**src/rtl/pwm_pkg.sv**
```systemverilog
// pwm_pkg: constants and one-hot state encoding shared by the PWM output chain.
package pwm_pkg;
    localparam int CLOCK_FREQ   = 100_000_000;
    localparam int DT_WIDTH_DEF = 8;
    typedef enum logic [5:0] {
        ST_IDLE       = 6'b000001,
        ST_DEAD_TO_HS = 6'b000010,
        ST_HS_ON      = 6'b000100,
        ST_DEAD_TO_LS = 6'b001000,
        ST_LS_ON      = 6'b010000,
        ST_FAULT      = 6'b100000
    } dt_state_e;
    function automatic logic is_dead(input dt_state_e s);
        return s == ST_DEAD_TO_HS || s == ST_DEAD_TO_LS;
    endfunction
endpackage

```
**src/rtl/pwm_dt_counter.sv**
```systemverilog
// pwm_dt_counter: dead-time down counter with load and terminal count at 1.
module pwm_dt_counter
    import pwm_pkg::*;
#(
    parameter int DT_WIDTH = DT_WIDTH_DEF
) (
    input  logic                clk,
    input  logic                reset,
    input  logic                i_load,
    input  logic [DT_WIDTH-1:0] i_load_val,
    input  logic                i_dec,
    output logic                o_tc
);
    logic [DT_WIDTH-1:0] r_cnt;
    always_ff @(posedge clk) begin
        if (reset)
            r_cnt <= '0;
        else if (i_load)
            r_cnt <= i_load_val;
        else if (i_dec && r_cnt != '0)
            r_cnt <= r_cnt - 1'b1;
    end
    assign o_tc = r_cnt == DT_WIDTH'(1);
endmodule

```
**src/rtl/pwm_deadtime.sv**
```systemverilog
// pwm_deadtime: complementary high/low gate drive with dead time and latched fault trip.
module pwm_deadtime
    import pwm_pkg::*;
#(
    parameter int DT_WIDTH = DT_WIDTH_DEF
) (
    input  logic                clk,
    input  logic                reset,
    input  logic                pwm_in,
    input  logic                enable,
    input  logic [DT_WIDTH-1:0] dead_cycles,
    input  logic                fault_in,
    input  logic                fault_clr,
    output logic                hs_out,
    output logic                ls_out,
    output logic                fault_latched
);
    dt_state_e r_state;
    logic      r_pwm_q;
    logic      w_tc;
    logic      w_dt_zero;
    logic      w_load;
    assign w_dt_zero = dead_cycles == '0;
    // counter loads on exactly the edges where the FSM enters a dead state
    assign w_load = !reset && !fault_in && enable && !w_dt_zero &&
                    (r_state == ST_IDLE ||
                     (r_state == ST_HS_ON && !r_pwm_q) ||
                     (r_state == ST_LS_ON && r_pwm_q));
    pwm_dt_counter #(.DT_WIDTH(DT_WIDTH)) u_cnt (
        .clk        (clk),
        .reset      (reset),
        .i_load     (w_load),
        .i_load_val (dead_cycles),
        .i_dec      (is_dead(r_state)),
        .o_tc       (w_tc)
    );
    always_ff @(posedge clk) begin
        if (reset) begin
            r_state <= ST_IDLE;
            r_pwm_q <= 1'b0;
        end else begin
            r_pwm_q <= pwm_in;
            if (fault_in)
                r_state <= ST_FAULT;
            else if (r_state == ST_FAULT)
                r_state <= fault_clr ? ST_IDLE : ST_FAULT;
            else if (!enable)
                r_state <= ST_IDLE;
            else begin
                case (r_state)
                    ST_IDLE:
                        r_state <= r_pwm_q ? (w_dt_zero ? ST_HS_ON : ST_DEAD_TO_HS)
                                           : (w_dt_zero ? ST_LS_ON : ST_DEAD_TO_LS);
                    // a pulse that ends inside the dead time returns without waiting
                    ST_DEAD_TO_HS:
                        r_state <= !r_pwm_q ? ST_LS_ON : (w_tc ? ST_HS_ON : ST_DEAD_TO_HS);
                    ST_HS_ON:
                        r_state <= r_pwm_q ? ST_HS_ON : (w_dt_zero ? ST_LS_ON : ST_DEAD_TO_LS);
                    ST_DEAD_TO_LS:
                        r_state <= r_pwm_q ? ST_HS_ON : (w_tc ? ST_LS_ON : ST_DEAD_TO_LS);
                    ST_LS_ON:
                        r_state <= !r_pwm_q ? ST_LS_ON : (w_dt_zero ? ST_HS_ON : ST_DEAD_TO_HS);
                    default:
                        r_state <= ST_IDLE;
                endcase
            end
        end
    end
    assign hs_out        = r_state == ST_HS_ON;
    assign ls_out        = r_state == ST_LS_ON;
    assign fault_latched = r_state == ST_FAULT;
endmodule
```
**config.mk**
```make
export PLATFORM = ihp-sg13g2
export DESIGN_NAME = pwm_deadtime
export DESIGN_NICKNAME = d
export VERILOG_FILES = /design/src/rtl/pwm_pkg.sv /design/src/rtl/pwm_dt_counter.sv /design/src/rtl/pwm_deadtime.sv
export SDC_FILE = /design/constraint.sdc
export NUM_CORES = 1
export LEC_CHECK = 0
export BUFFER_PORTS_ARGS = -buffer_cell sg13g2_buf_2
export CAP_MARGIN = 20
export CORE_AREA = 18 18 81 84
export CTS_BUF_LIST = sg13g2_buf_16
export DETAILED_ROUTE_END_ITERATION = 7
export DIE_AREA = 0 0 99 102
export PLACE_DENSITY = 0.68
export REMOVE_ABC_BUFFERS = 1
export SYNTH_ARGS = -nofsm -noshare
export SYNTH_HDL_FRONTEND = slang
export SYNTH_SLANG_ARGS = --single-unit
```
**constraint.sdc**
```tcl
create_clock -name clk -period 1.55 [get_ports clk]
set_input_delay 0 -clock clk [delete_from_list [all_inputs] [get_ports clk]]
set_output_delay 0 -clock clk [all_outputs]
set_load 0.02 [all_outputs]
```
After elaboration in Yosys (flattened, before gate mapping) --
Cells that the tools add are included. Widths: inputs -> output; s select.
Cells by class: equal/unequal tests 7, reduce and logical (&&, ||, !) cells 18, multiplexer cells 16, $add $sub $neg 1
Operators by type and width (number):
- $mux 5 | 6
- $mux 6 | 5
- $pmux 6 s5 | 1
- $mux 8 | 2
- $eq 8x1->1 const B | 1
- $logic_not 8->1 | 1
- $reduce_bool 8->1 | 1
- $sub 8x1->8 const B | 1
- $logic_and 1x1->1 | 7
- $eq 6x1->1 const B | 1
- $eq 6x2->1 const B | 1
- $eq 6x3->1 const B | 1
- $eq 6x4->1 const B | 1
- $eq 6x5->1 const B | 1
- $eq 6x6->1 const B | 1
- $mux 3 | 2
- $logic_not 1->1 | 4
- $logic_or 1x1->1 | 3
- $reduce_bool 2->1 | 1
- $reduce_or 2->1 | 1
Word-level totals: word-level logic and storage cells 46, bits of input ports 14, register bits 15

Logic depth before layout (Yosys ltp) --
Gate-level depths: netlist (run 1).
depth after elaboration 7, gate-level depth with buffers 8, depth with buffers taken out 6

Modules after synthesis --
Synthesis (run 1) repeated with hierarchy kept, for this count alone.
Second synthesis, totals: cells, all modules 144, area total of the unflattened synthesis 2101.0 um2
Modules (own cells, without submodules):
- pwm_deadtime | area an instance 1139.4 um2, times used 1, cells each 81
- pwm_dt_counter | area an instance 961.6 um2, times used 1, cells each 63

Worst setup path after synthesis (run 1) --
Ideal clock, no wire load.
path type reg2reg, from register r_state[3], to register r_state[4], period minus slack after synthesis 1144 ps, data arrival time 1013 ps, path slack 406 ps, buffers on the path 1, cell stages (with the launch flop) 8, path through dfrbpq_1 buf_16 nor4_2 inv_1 nor3_1 nand2b_1 a221oi_1 nor3_1
On the way: longest elaborated chain between the ends 4
Ends and longest elaborated chain:
- from (decl) | RTL line pwm_deadtime.sv:18 | dt_state_e r_state;
- from (signal assigned) | RTL line pwm_deadtime.sv:46 | r_state <= fault_clr ? ST_IDLE : ST_FAULT;
- from (signal assigned) | RTL line pwm_deadtime.sv:52 | r_state <= r_pwm_q ? (w_dt_zero ? ST_HS_ON : ST_DEAD_TO_HS)
- from (signal assigned) | RTL line pwm_deadtime.sv:56 | r_state <= !r_pwm_q ? ST_LS_ON : (w_tc ? ST_HS_ON : ST_DEAD_TO_HS);
- $eq 6x3->1
- named net hs_out | RTL line pwm_deadtime.sv:14 | output logic hs_out,
- $pmux 6 s5 | RTL line pwm_deadtime.sv:50 | case (r_state)
- $mux 6 | RTL line pwm_deadtime.sv:47 | else if (!enable)
- $mux 6 | RTL line pwm_deadtime.sv:45 | else if (r_state == ST_FAULT)
The timed path passes the listed nets, and every way through them passes these cells. A chain may end at the register's enable or synchronous reset.

Final worst setup path (run 1) --
from register r_state[0], to register u_cnt.r_cnt[3]
On the way: longest elaborated chain between the ends 6
Ends and longest elaborated chain:
- $eq 6x3->1 | RTL line pwm_deadtime.sv:27 | (r_state == ST_HS_ON && !r_pwm_q) ||
- $logic_and 1x1->1 | RTL line pwm_deadtime.sv:27
- $logic_or 1x1->1 | RTL line pwm_deadtime.sv:26 | (r_state == ST_IDLE ||
- $logic_or 1x1->1 | RTL line pwm_deadtime.sv:27
- $logic_and 1x1->1 | RTL line pwm_deadtime.sv:25 | assign w_load = !reset && !fault_in && enable && !w_dt_zero &&
- $mux 8 or $reduce_bool 2->1 (tied branches)
- to (signal assigned) | RTL line pwm_dt_counter.sv:19 | r_cnt <= i_load_val;
- to (signal assigned) | RTL line pwm_dt_counter.sv:21 | r_cnt <= r_cnt - 1'b1;
- to (decl) | RTL line pwm_dt_counter.sv:14 | logic [DT_WIDTH-1:0] r_cnt;
Parallel ways exist; a longest one is shown, timed or not.

==> flow_summary.ini, run 1 <==
[timing]
relSlewSlack_pct = 87.5
fmax_mhz = 736
min_period_ns = 1.36
final_hold_viol_count = 0
finalMaxSlewViolations = 0
period_share_pct = 87.7
rsz0062_at_grt = false
final.setup_skew_ns = 0.00125
drv_fanout = 0
fin_setup_tns_ns = 0
worstMarginPinSlew_ns = 0.312
setup_viol = 0

[setup_path]
critPathSlowestCell = nand4_1
crit_required_ns = 1.55
cp-end-kind = flop
crit_type = reg -> reg
crit_chain = nor3_1 -> nand4_1 -> nor3_1 -> xnor2_1 -> a21oi_1
startpoint_type = flop
crit_fanout = 8
arrival_ns = 1.36
path_buf_inv = 0
cp_top_family = simple AND/OR/NAND/NOR gates
max_stage_delay_ns = 0.34
crit_top_cell = nor3_1

[power]
power_mw = 1.24
peakVddDrop_v = 0.00762
power_leakage_nw = 117
p_per_area_nw_per_um2 = 545

[detailed_routing]
drt_drc_violations_left = 0
vias_per_cell = 6.03
postRouteWirelength_mm = 3.41
vias = 983
routedWlPerCell_um = 20.9
drtIter0Drc = 113
dr.pass1.iters = 4
ant_nets = 0

[clocking]
clk_latency_ns = 0.13
cts_buffer_depth = 2
h-tree-depth = 2
cts_sinks = 15
postCtsSetupBuffers = 0
ctsResizeCount = 0
ctsHoldBuffers = 0
tritoncts = done
cts_buffers = 5
cts-root-buf = buf_16
clkTransAtPathRegs_ns = 0.02

[synthesis]
syn_inst = 126
yosys.area.top_type = dfrbpq_1
avgSynthCellArea_sq_um = 14.8
synth_cell_type_count = 27
yosysTopAreaCellShare_pct = 39.4
synth_warnings = 1
yosysSeqAreaShare_pct = 39.4
synth_area_leaders = dfrbpq_1, a21oi_1, nor3_1
synth_area_sq_um = 1870
ys_ff_latch = 15

[global_routing]
grt_pass1_vias = 966
grt_first_pass_wirelength_mm = 5.64
grt_max_degree = 9
gr-total-overflow = 0
antenna_found_initial = 0
track_usage_pct = 5.28

[finish]
diodes = 0
drive_gt1_share_pct = 14.1
nFillCells = 239
nets = 178
multi_input_area_sq_um = 969
sequential_cell_area_sq_um = 735
area_growth_pct = 22.2

[die]
rows = 17
initial_utilization_pct = 46.5
die_w_um = 99
io_pins = 17
die_area_sq_um = 10100
die_y_um = 102
taps = 0
coreArea_sq_um = 4010

[hold_path]
min_path_type = in -> reg

[place]
gp_congestion = 0.477
post-dp-hpwl_mm = 2.76
io_buffers = 16

[flow_run]
cap_violations = 0

[outcome]
status = finished clean
==> worst register-to-register path: cells and delay by family, from the launching register on <==
kind,cells,stage delay [ns]
AOI/OAI and AO/OA,1,0.08
xor gates and xnor gates,1,0.14
DFF,1,0.23
and+or+nand+nor,3,0.78
==> layout make-up <==
class / count / area share, %
Tie cell: 15 / 4.78
Sequential cell: 15 / 32.2
Multi-Input combinational cell: 97 / 42.5
Inverter: 7 / 1.67
Timing Repair Buffer: 23 / 8.60
Clock inverter: 1 / 0.239
Clock buffer: 5 / 9.95
==> kinds of logic (layout without fill, tap and decap cells) <==
kind of cell    Yosys count  in the layout  synth area share [%]
mux                       1              1                 0.973
other cells               1             15                 0.389
xor+xnor                  6              6                  4.67
compound gates           29             29                  15.1
flops                    15             15                  39.4
simple gates             61             61                  31.2
buf+inv                  13             36                  8.27
==> cell usage in the layout, fill, tap and decap left out, drive strengths merged, types with 8 or more instances in the layout <==
cell type  Yosys  final
nor2           9      9
inv            7      8
buf            6     28
o21ai         10     10
nor4           8      8
tiehi          1     15
nor3          12     12
dfrbpq        15     15
a21oi         13     13
==> where the power goes <==
group / internal (mW) / switching [mW] / total [mW]
combinational: 0.0347 / 0.0442 / 0.0789
sequential: 0.541 / 0.0115 / 0.553
clock: 0.470 / 0.139 / 0.609
==> through the flow <==
stage / area [sq um] / hold slack [ns] / setup slack, ns / util, % / std cells
5_1_grt: 2280 / 0.0200 / 0.0469 / 56.8 / 163
6_report: 2280 / 0.0198 / 0.191 / 56.8 / 163
3_3_place_gp: 2050 / 0.154 / 0.256 / 51.0 / 157
4_1_cts: 2280 / 0.0128 / 0.209 / 56.8 / 163
3_5_place_dp: 2050 / 0.156 / 0.216 / 51.0 / 157
2_1_floorplan: 1850 / 0.0527 / 0.204 / - / 134
==> state kept, by name (all words and copies together) (netlist names) <==
signal,cells
r_state,6
r_pwm_q,1
u_cnt.r_cnt,8
==> layer usage <==
metal	global-route usage (%)	wire length [um]
Metal2	13.9	1870
Metal5	0	0
Metal4	0	135
Metal3	7.80	1410
==> Yosys cell counts, drive strengths merged <==
library cell	instances
a21oi	13
a221oi	2
a22oi	4
and2	5
and3	1
buf	6
dfrbpq	15
inv	7
mux2	1
nand2	4
nand2b	5
nand3	5
nand3b	3
nand4	1
nor2	9
nor2b	5
nor3	12
nor4	8
o21ai	10
or2	3
tiehi	1
xnor2	3
xor2	3
==> final timing paths <==
check	slack (ns)	to	startpoint	cells after the start
min	0.02	r_pwm_q	pwm_in	2
min reg2reg	0.32	r_state[3]	r_pwm_q	1
max	0.19	u_cnt.r_cnt[3]	r_state[0]	5
max reg2reg	0.19	u_cnt.r_cnt[3]	r_state[0]	5
(Power assumes the default switching activity.)
==> inputs of run 2 (changes only) <==
--- a/config.mk
+++ b/config.mk
@@ -11,6 +11,7 @@
 export CTS_BUF_LIST = sg13g2_buf_16
 export DETAILED_ROUTE_END_ITERATION = 7
 export DIE_AREA = 0 0 99 102
+export MAX_ROUTING_LAYER = Metal4
 export PLACE_DENSITY = 0.68
 export REMOVE_ABC_BUFFERS = 1
 export SYNTH_ARGS = -nofsm -noshare
==> run 2 against run 1 <==
Net effect:
- clock skew is essentially flat
- clock power barely moved
- sequential share of layout area unchanged
- register-to-register slack is essentially flat
- final cell count is the same
- first-iteration DRC count down 7.1%
- total power about the same
- critical path depth stayed put
- utilization stayed put
- via count fell by 1.2%
- sequential power hardly changed
==> flow_summary.ini, run 2 (synthesized netlist as in run 1, its figures left out) <==
[outcome]
status = finished clean

[die]
taps = 0
die_area_sq_um = 10100
die_y_um = 102
initial_utilization_pct = 46.5
die_w_um = 99
io_pins = 17
coreArea_sq_um = 4010
rows = 17

[setup_path]
cp_num_cells = 5
crit_required_ns = 1.55
reg2reg_from = r_state[0]
path_buf_inv = 0
r2r-end = u_cnt.r_cnt[3]
rrSetupSlack_ns = 0.19
crit_top_cell = nor3_1
crit_fanout = 8
critPathSlowestCell = nand4_1
r2r_cells = 5
startpoint_type = flop
cp_top_family = simple AND/OR/NAND/NOR gates
max_stage_delay_ns = 0.34
cp-end-kind = flop
arrival_ns = 1.36
critPathCapture = u_cnt.r_cnt[3]
crit_path_start = r_state[0]
crit_type = reg -> reg
crit_chain = nor3_1 -> nand4_1 -> nor3_1 -> xnor2_1 -> a21oi_1

[global_routing]
grt_first_pass_wirelength_mm = 5.66
antenna_found_initial = 0
track_usage_pct = 7.30
grt_max_degree = 9
gr-total-overflow = 0
grt_pass1_vias = 968

[flow_run]
cap_violations = 0

[place]
gp_congestion = 0.595
dp_worst_setup_slack_ns = 0.216
post-dp-hpwl_mm = 2.76
io_buffers = 16

[clocking]
cts-root-buf = buf_16
cts_buffers = 5
h-tree-depth = 2
postCtsSetupBuffers = 0
cts_buffer_depth = 2
ctsResizeCount = 0
cts_sinks = 15
clk_latency_ns = 0.13
clkTransAtPathRegs_ns = 0.02
tritoncts = done
ctsHoldBuffers = 0

[finish]
diodes = 0
nFillCells = 239
drive_gt1_share_pct = 14.1
area_growth_pct = 22.2
final_cell_mix = buf_2, dfrbpq_1, tiehi, a21oi_1, nor3_1
reg_top3 = u_cnt.r_cnt: 8 flops, r_state: 6 flops, r_pwm_q: 1 flops
layout_commonest_cell = buf_2
multi_input_area_sq_um = 969
sequential_cell_area_sq_um = 735
largest_reg_flops = 8
regMostFlops = u_cnt.r_cnt
nets = 178

[power]
power_leakage_nw = 117
peakVddDrop_v = 0.00763
p_per_area_nw_per_um2 = 544
power_mw = 1.24

[hold_path]
min_path_type = in -> reg

[timing]
min_period_ns = 1.36
finalMaxSlewViolations = 0
fin_setup_tns_ns = 0
period_share_pct = 87.7
hold_ws_ns = 0.0199
drv_fanout = 0
worstMarginPinSlew_ns = 0.313
relSlewSlack_pct = 87.5
final.setup_skew_ns = 0.00126
fmax_mhz = 735
rsz0062_at_grt = false
fin_ws_ns = 0.190
final_hold_viol_count = 0
setup_viol = 0

[detailed_routing]
ant_nets = 0
vias = 971
routedWlPerCell_um = 21.0
vias_per_cell = 5.96
postRouteWirelength_mm = 3.42
dr.pass1.iters = 4
drt_drc_violations_left = 0
drtIter0Drc = 105
run 2: cell counts in the layout (fill, tap and decap cells not counted):
Identical to the previous run, type by type.
run 2: layout make-up:
type                    count  area share, %
inverters                   7           1.67
clock inverters             1          0.239
repair buffers             23           8.60
clock buffers               5           9.95
tie cells                  15           4.78
multi-input cells          97           42.5
flip-flops and latches     15           32.2
run 2: routing by layer:
| layer | up-vias | global-route usage (%) | routed length, um |
|---|---|---|---|
| Metal5 | - | - | 0 |
| Metal4 | 0 | 0 | 123 |
| Metal3 | 25 | 7.80 | 1400 |
| Metal2 | 425 | 14.0 | 1890 |
| Metal1 | 521 | - | - |
run 2: power by group:
part | internal (mW) | switching, mW | total [mW]
Sequential | 0.541 | 0.0115 | 0.553
Combinational | 0.0347 | 0.0439 | 0.0786
Clock | 0.470 | 0.139 | 0.609
Total | 1.05 | 0.195 | 1.24
run 2: how the worst min path moves through the flow:
stage | startpoint | to | slack [ns] | cells after the start
floorplan | reset | u_cnt.r_cnt[1] | 0.05 | 1
global placement | pwm_in | r_pwm_q | 0.15 | 2
detailed placement | pwm_in | r_pwm_q | 0.16 | 2
CTS | pwm_in | r_pwm_q | 0.01 | 2
global route | pwm_in | r_pwm_q | 0.02 | 2
finish | pwm_in | r_pwm_q | 0.02 | 2
run 2: per-stage QoR:
stage | instance area (sq um) | utilization (%) | cells
2_1_floorplan | 1850 | - | 134
3_3_place_gp | 2050 | 51.0 | 157
3_5_place_dp | 2050 | 51.0 | 157
4_1_cts | 2280 | 56.8 | 163
5_1_grt | 2280 | 56.8 | 163
6_report | 2280 | 56.8 | 163
==> inputs of run 3 (changes only) <==
--- a/config.mk
+++ b/config.mk
@@ -12,8 +12,9 @@
 export DETAILED_ROUTE_END_ITERATION = 7
 export DIE_AREA = 0 0 99 102
 export MAX_ROUTING_LAYER = Metal4
-export PLACE_DENSITY = 0.68
+export PLACE_DENSITY = 0.66
 export REMOVE_ABC_BUFFERS = 1
+export SLEW_MARGIN = 0
 export SYNTH_ARGS = -nofsm -noshare
 export SYNTH_HDL_FRONTEND = slang
 export SYNTH_SLANG_ARGS = --single-unit
==> constraint.sdc (replaced) <==
create_clock -name clk -period 1.55 [get_ports clk]
set_input_delay 0.2325 -clock clk [delete_from_list [all_inputs] [get_ports clk]]
set_output_delay 0.2325 -clock clk [all_outputs]
set_load 0.02 [all_outputs]
==> run 3 against run 2 <==
Net effect:
- critical endpoint is now u_cnt.r_cnt[4]
- register-to-register slack about the same
- utilization fell by 0.18 points
- fmax is 0.53% lower
- worst setup slack got worse by 0.0073 ns
- final cell count fell by 0.61%
- count of clock-buffer cells in the layout unchanged
- non-clock buffer count shrank 1
- first-iteration DRC count down 46%
==> flow_summary.ini, run 3 (synthesized netlist as in run 1, its figures left out) <==
[timing]
rsz0062_at_grt = false
period_share_pct = 88.2
setup_viol = 0
final.setup_skew_ns = 0.00119
finalMaxSlewViolations = 0
hold_ws_ns = 0.253
worstMarginPinSlew_ns = 0.217
fmax_mhz = 732
relSlewSlack_pct = 91.3
fin_setup_tns_ns = 0
min_period_ns = 1.37
drv_fanout = 0
final_hold_viol_count = 0

[detailed_routing]
ant_nets = 0
dr.pass1.iters = 4
postRouteWirelength_mm = 3.42
drt_drc_violations_left = 0
vias = 972
vias_per_cell = 6.00
drtIter0Drc = 57
routedWlPerCell_um = 21.1

[power]
power_mw = 1.25
power_leakage_nw = 121
peakVddDrop_v = 0.00301
p_per_area_nw_per_um2 = 550

[global_routing]
grt_max_degree = 9
antenna_found_initial = 0
track_usage_pct = 7.20
grt_first_pass_wirelength_mm = 5.72
gr-total-overflow = 0
grt_pass1_vias = 1029

[setup_path]
arrival_ns = 1.37
rrSetupSlack_ns = 0.18
startpoint_type = flop
crit_required_ns = 1.56
crit_fanout = 7
crit_type = reg -> reg
cp-end-kind = flop
r2r_cells = 7

[finish]
layout_commonest_cell = buf_2
area_growth_pct = 21.8
reg_top3 = u_cnt.r_cnt: 8 flops, r_state: 6 flops, r_pwm_q: 1 flops
regMostFlops = u_cnt.r_cnt
post-route-cell-area_sq_um = 2270
largest_reg_flops = 8
nets = 177
final_util_pct = 56.7
diodes = 0
drive_gt1_share_pct = 14.2
final_cell_mix = buf_2, dfrbpq_1, tiehi, a21oi_1, nor3_1

[place]
gp_congestion = 0.611
post-dp-hpwl_mm = 2.66
io_buffers = 16
placed_cell_area_sq_um = 2040

[clocking]
ctsHoldBuffers = 0
cts_buffer_depth = 2
h-tree-depth = 2
cts_buffers = 5
cts_sinks = 15
clk_latency_ns = 0.13
postCtsSetupBuffers = 0
ctsResizeCount = 0
tritoncts = done
cts-root-buf = buf_16
clkTransAtPathRegs_ns = 0.02

[die]
die_y_um = 102
taps = 0
die_area_sq_um = 10100
rows = 17
coreArea_sq_um = 4010
initial_utilization_pct = 46.5
io_pins = 17
die_w_um = 99

[outcome]
status = finished clean

[hold_path]
whs_path_depth = 2
min_path_type = in -> reg

[flow_run]
cap_violations = 0
run 3: cell types whose count changed in the layout (fill, tap and decap cells not counted):
cell   delta
buf_1     -1
run 3: layout make-up:
cell class              count  area, sq um
repair buffers             22          189
flip-flops and latches     15          735
clock inverters             1         5.44
tie cells                  15          109
inverters                   7         38.1
clock buffers               5          227
multi-input cells          97          969
fillers                   231         1740
run 3: metal layers:
metal   routed length (um)  part of all wire (%)  GRT usage, %  vias up
Metal1                   -                     -             -      516
Metal3                1520                    44          8.21       32
Metal5                   0                     0             -        -
Metal2                1740                    51          13.1      424
Metal4                 160                   4.7             0        0
run 3: where the power goes:
| part | switching, mW | internal, mW |
|---|---|---|
| combinational | 0.0440 | 0.0346 |
| sequential | 0.0118 | 0.541 |
| clock | 0.147 | 0.470 |
run 3: critical path: stages (launching register included):
cell and delay [ns]:
dfrbpq_1 0.26, nor2b_1 0.16, a22oi_1 0.09, o21ai_1 0.14, nand3_1 0.22, buf_1 0.18, buf_1 0.11, a21oi_1 0.07
run 3: path summary, 6_finish.rpt:
path              startpoint             end
setup / recovery  r_state[4]  u_cnt.r_cnt[4]
hold / removal        pwm_in         r_pwm_q
setup reg to reg  r_state[4]  u_cnt.r_cnt[4]
hold reg to reg      r_pwm_q      r_state[4]
run 3: stage by stage:
stage | std cells | setup WS [ns]
CTS | 162 | 0.188
floorplan | 134 | 0.204
finish | 162 | 0.183
global route | 162 | 0.0678
global placement | 156 | 0.233
detailed placement | 156 | 0.208
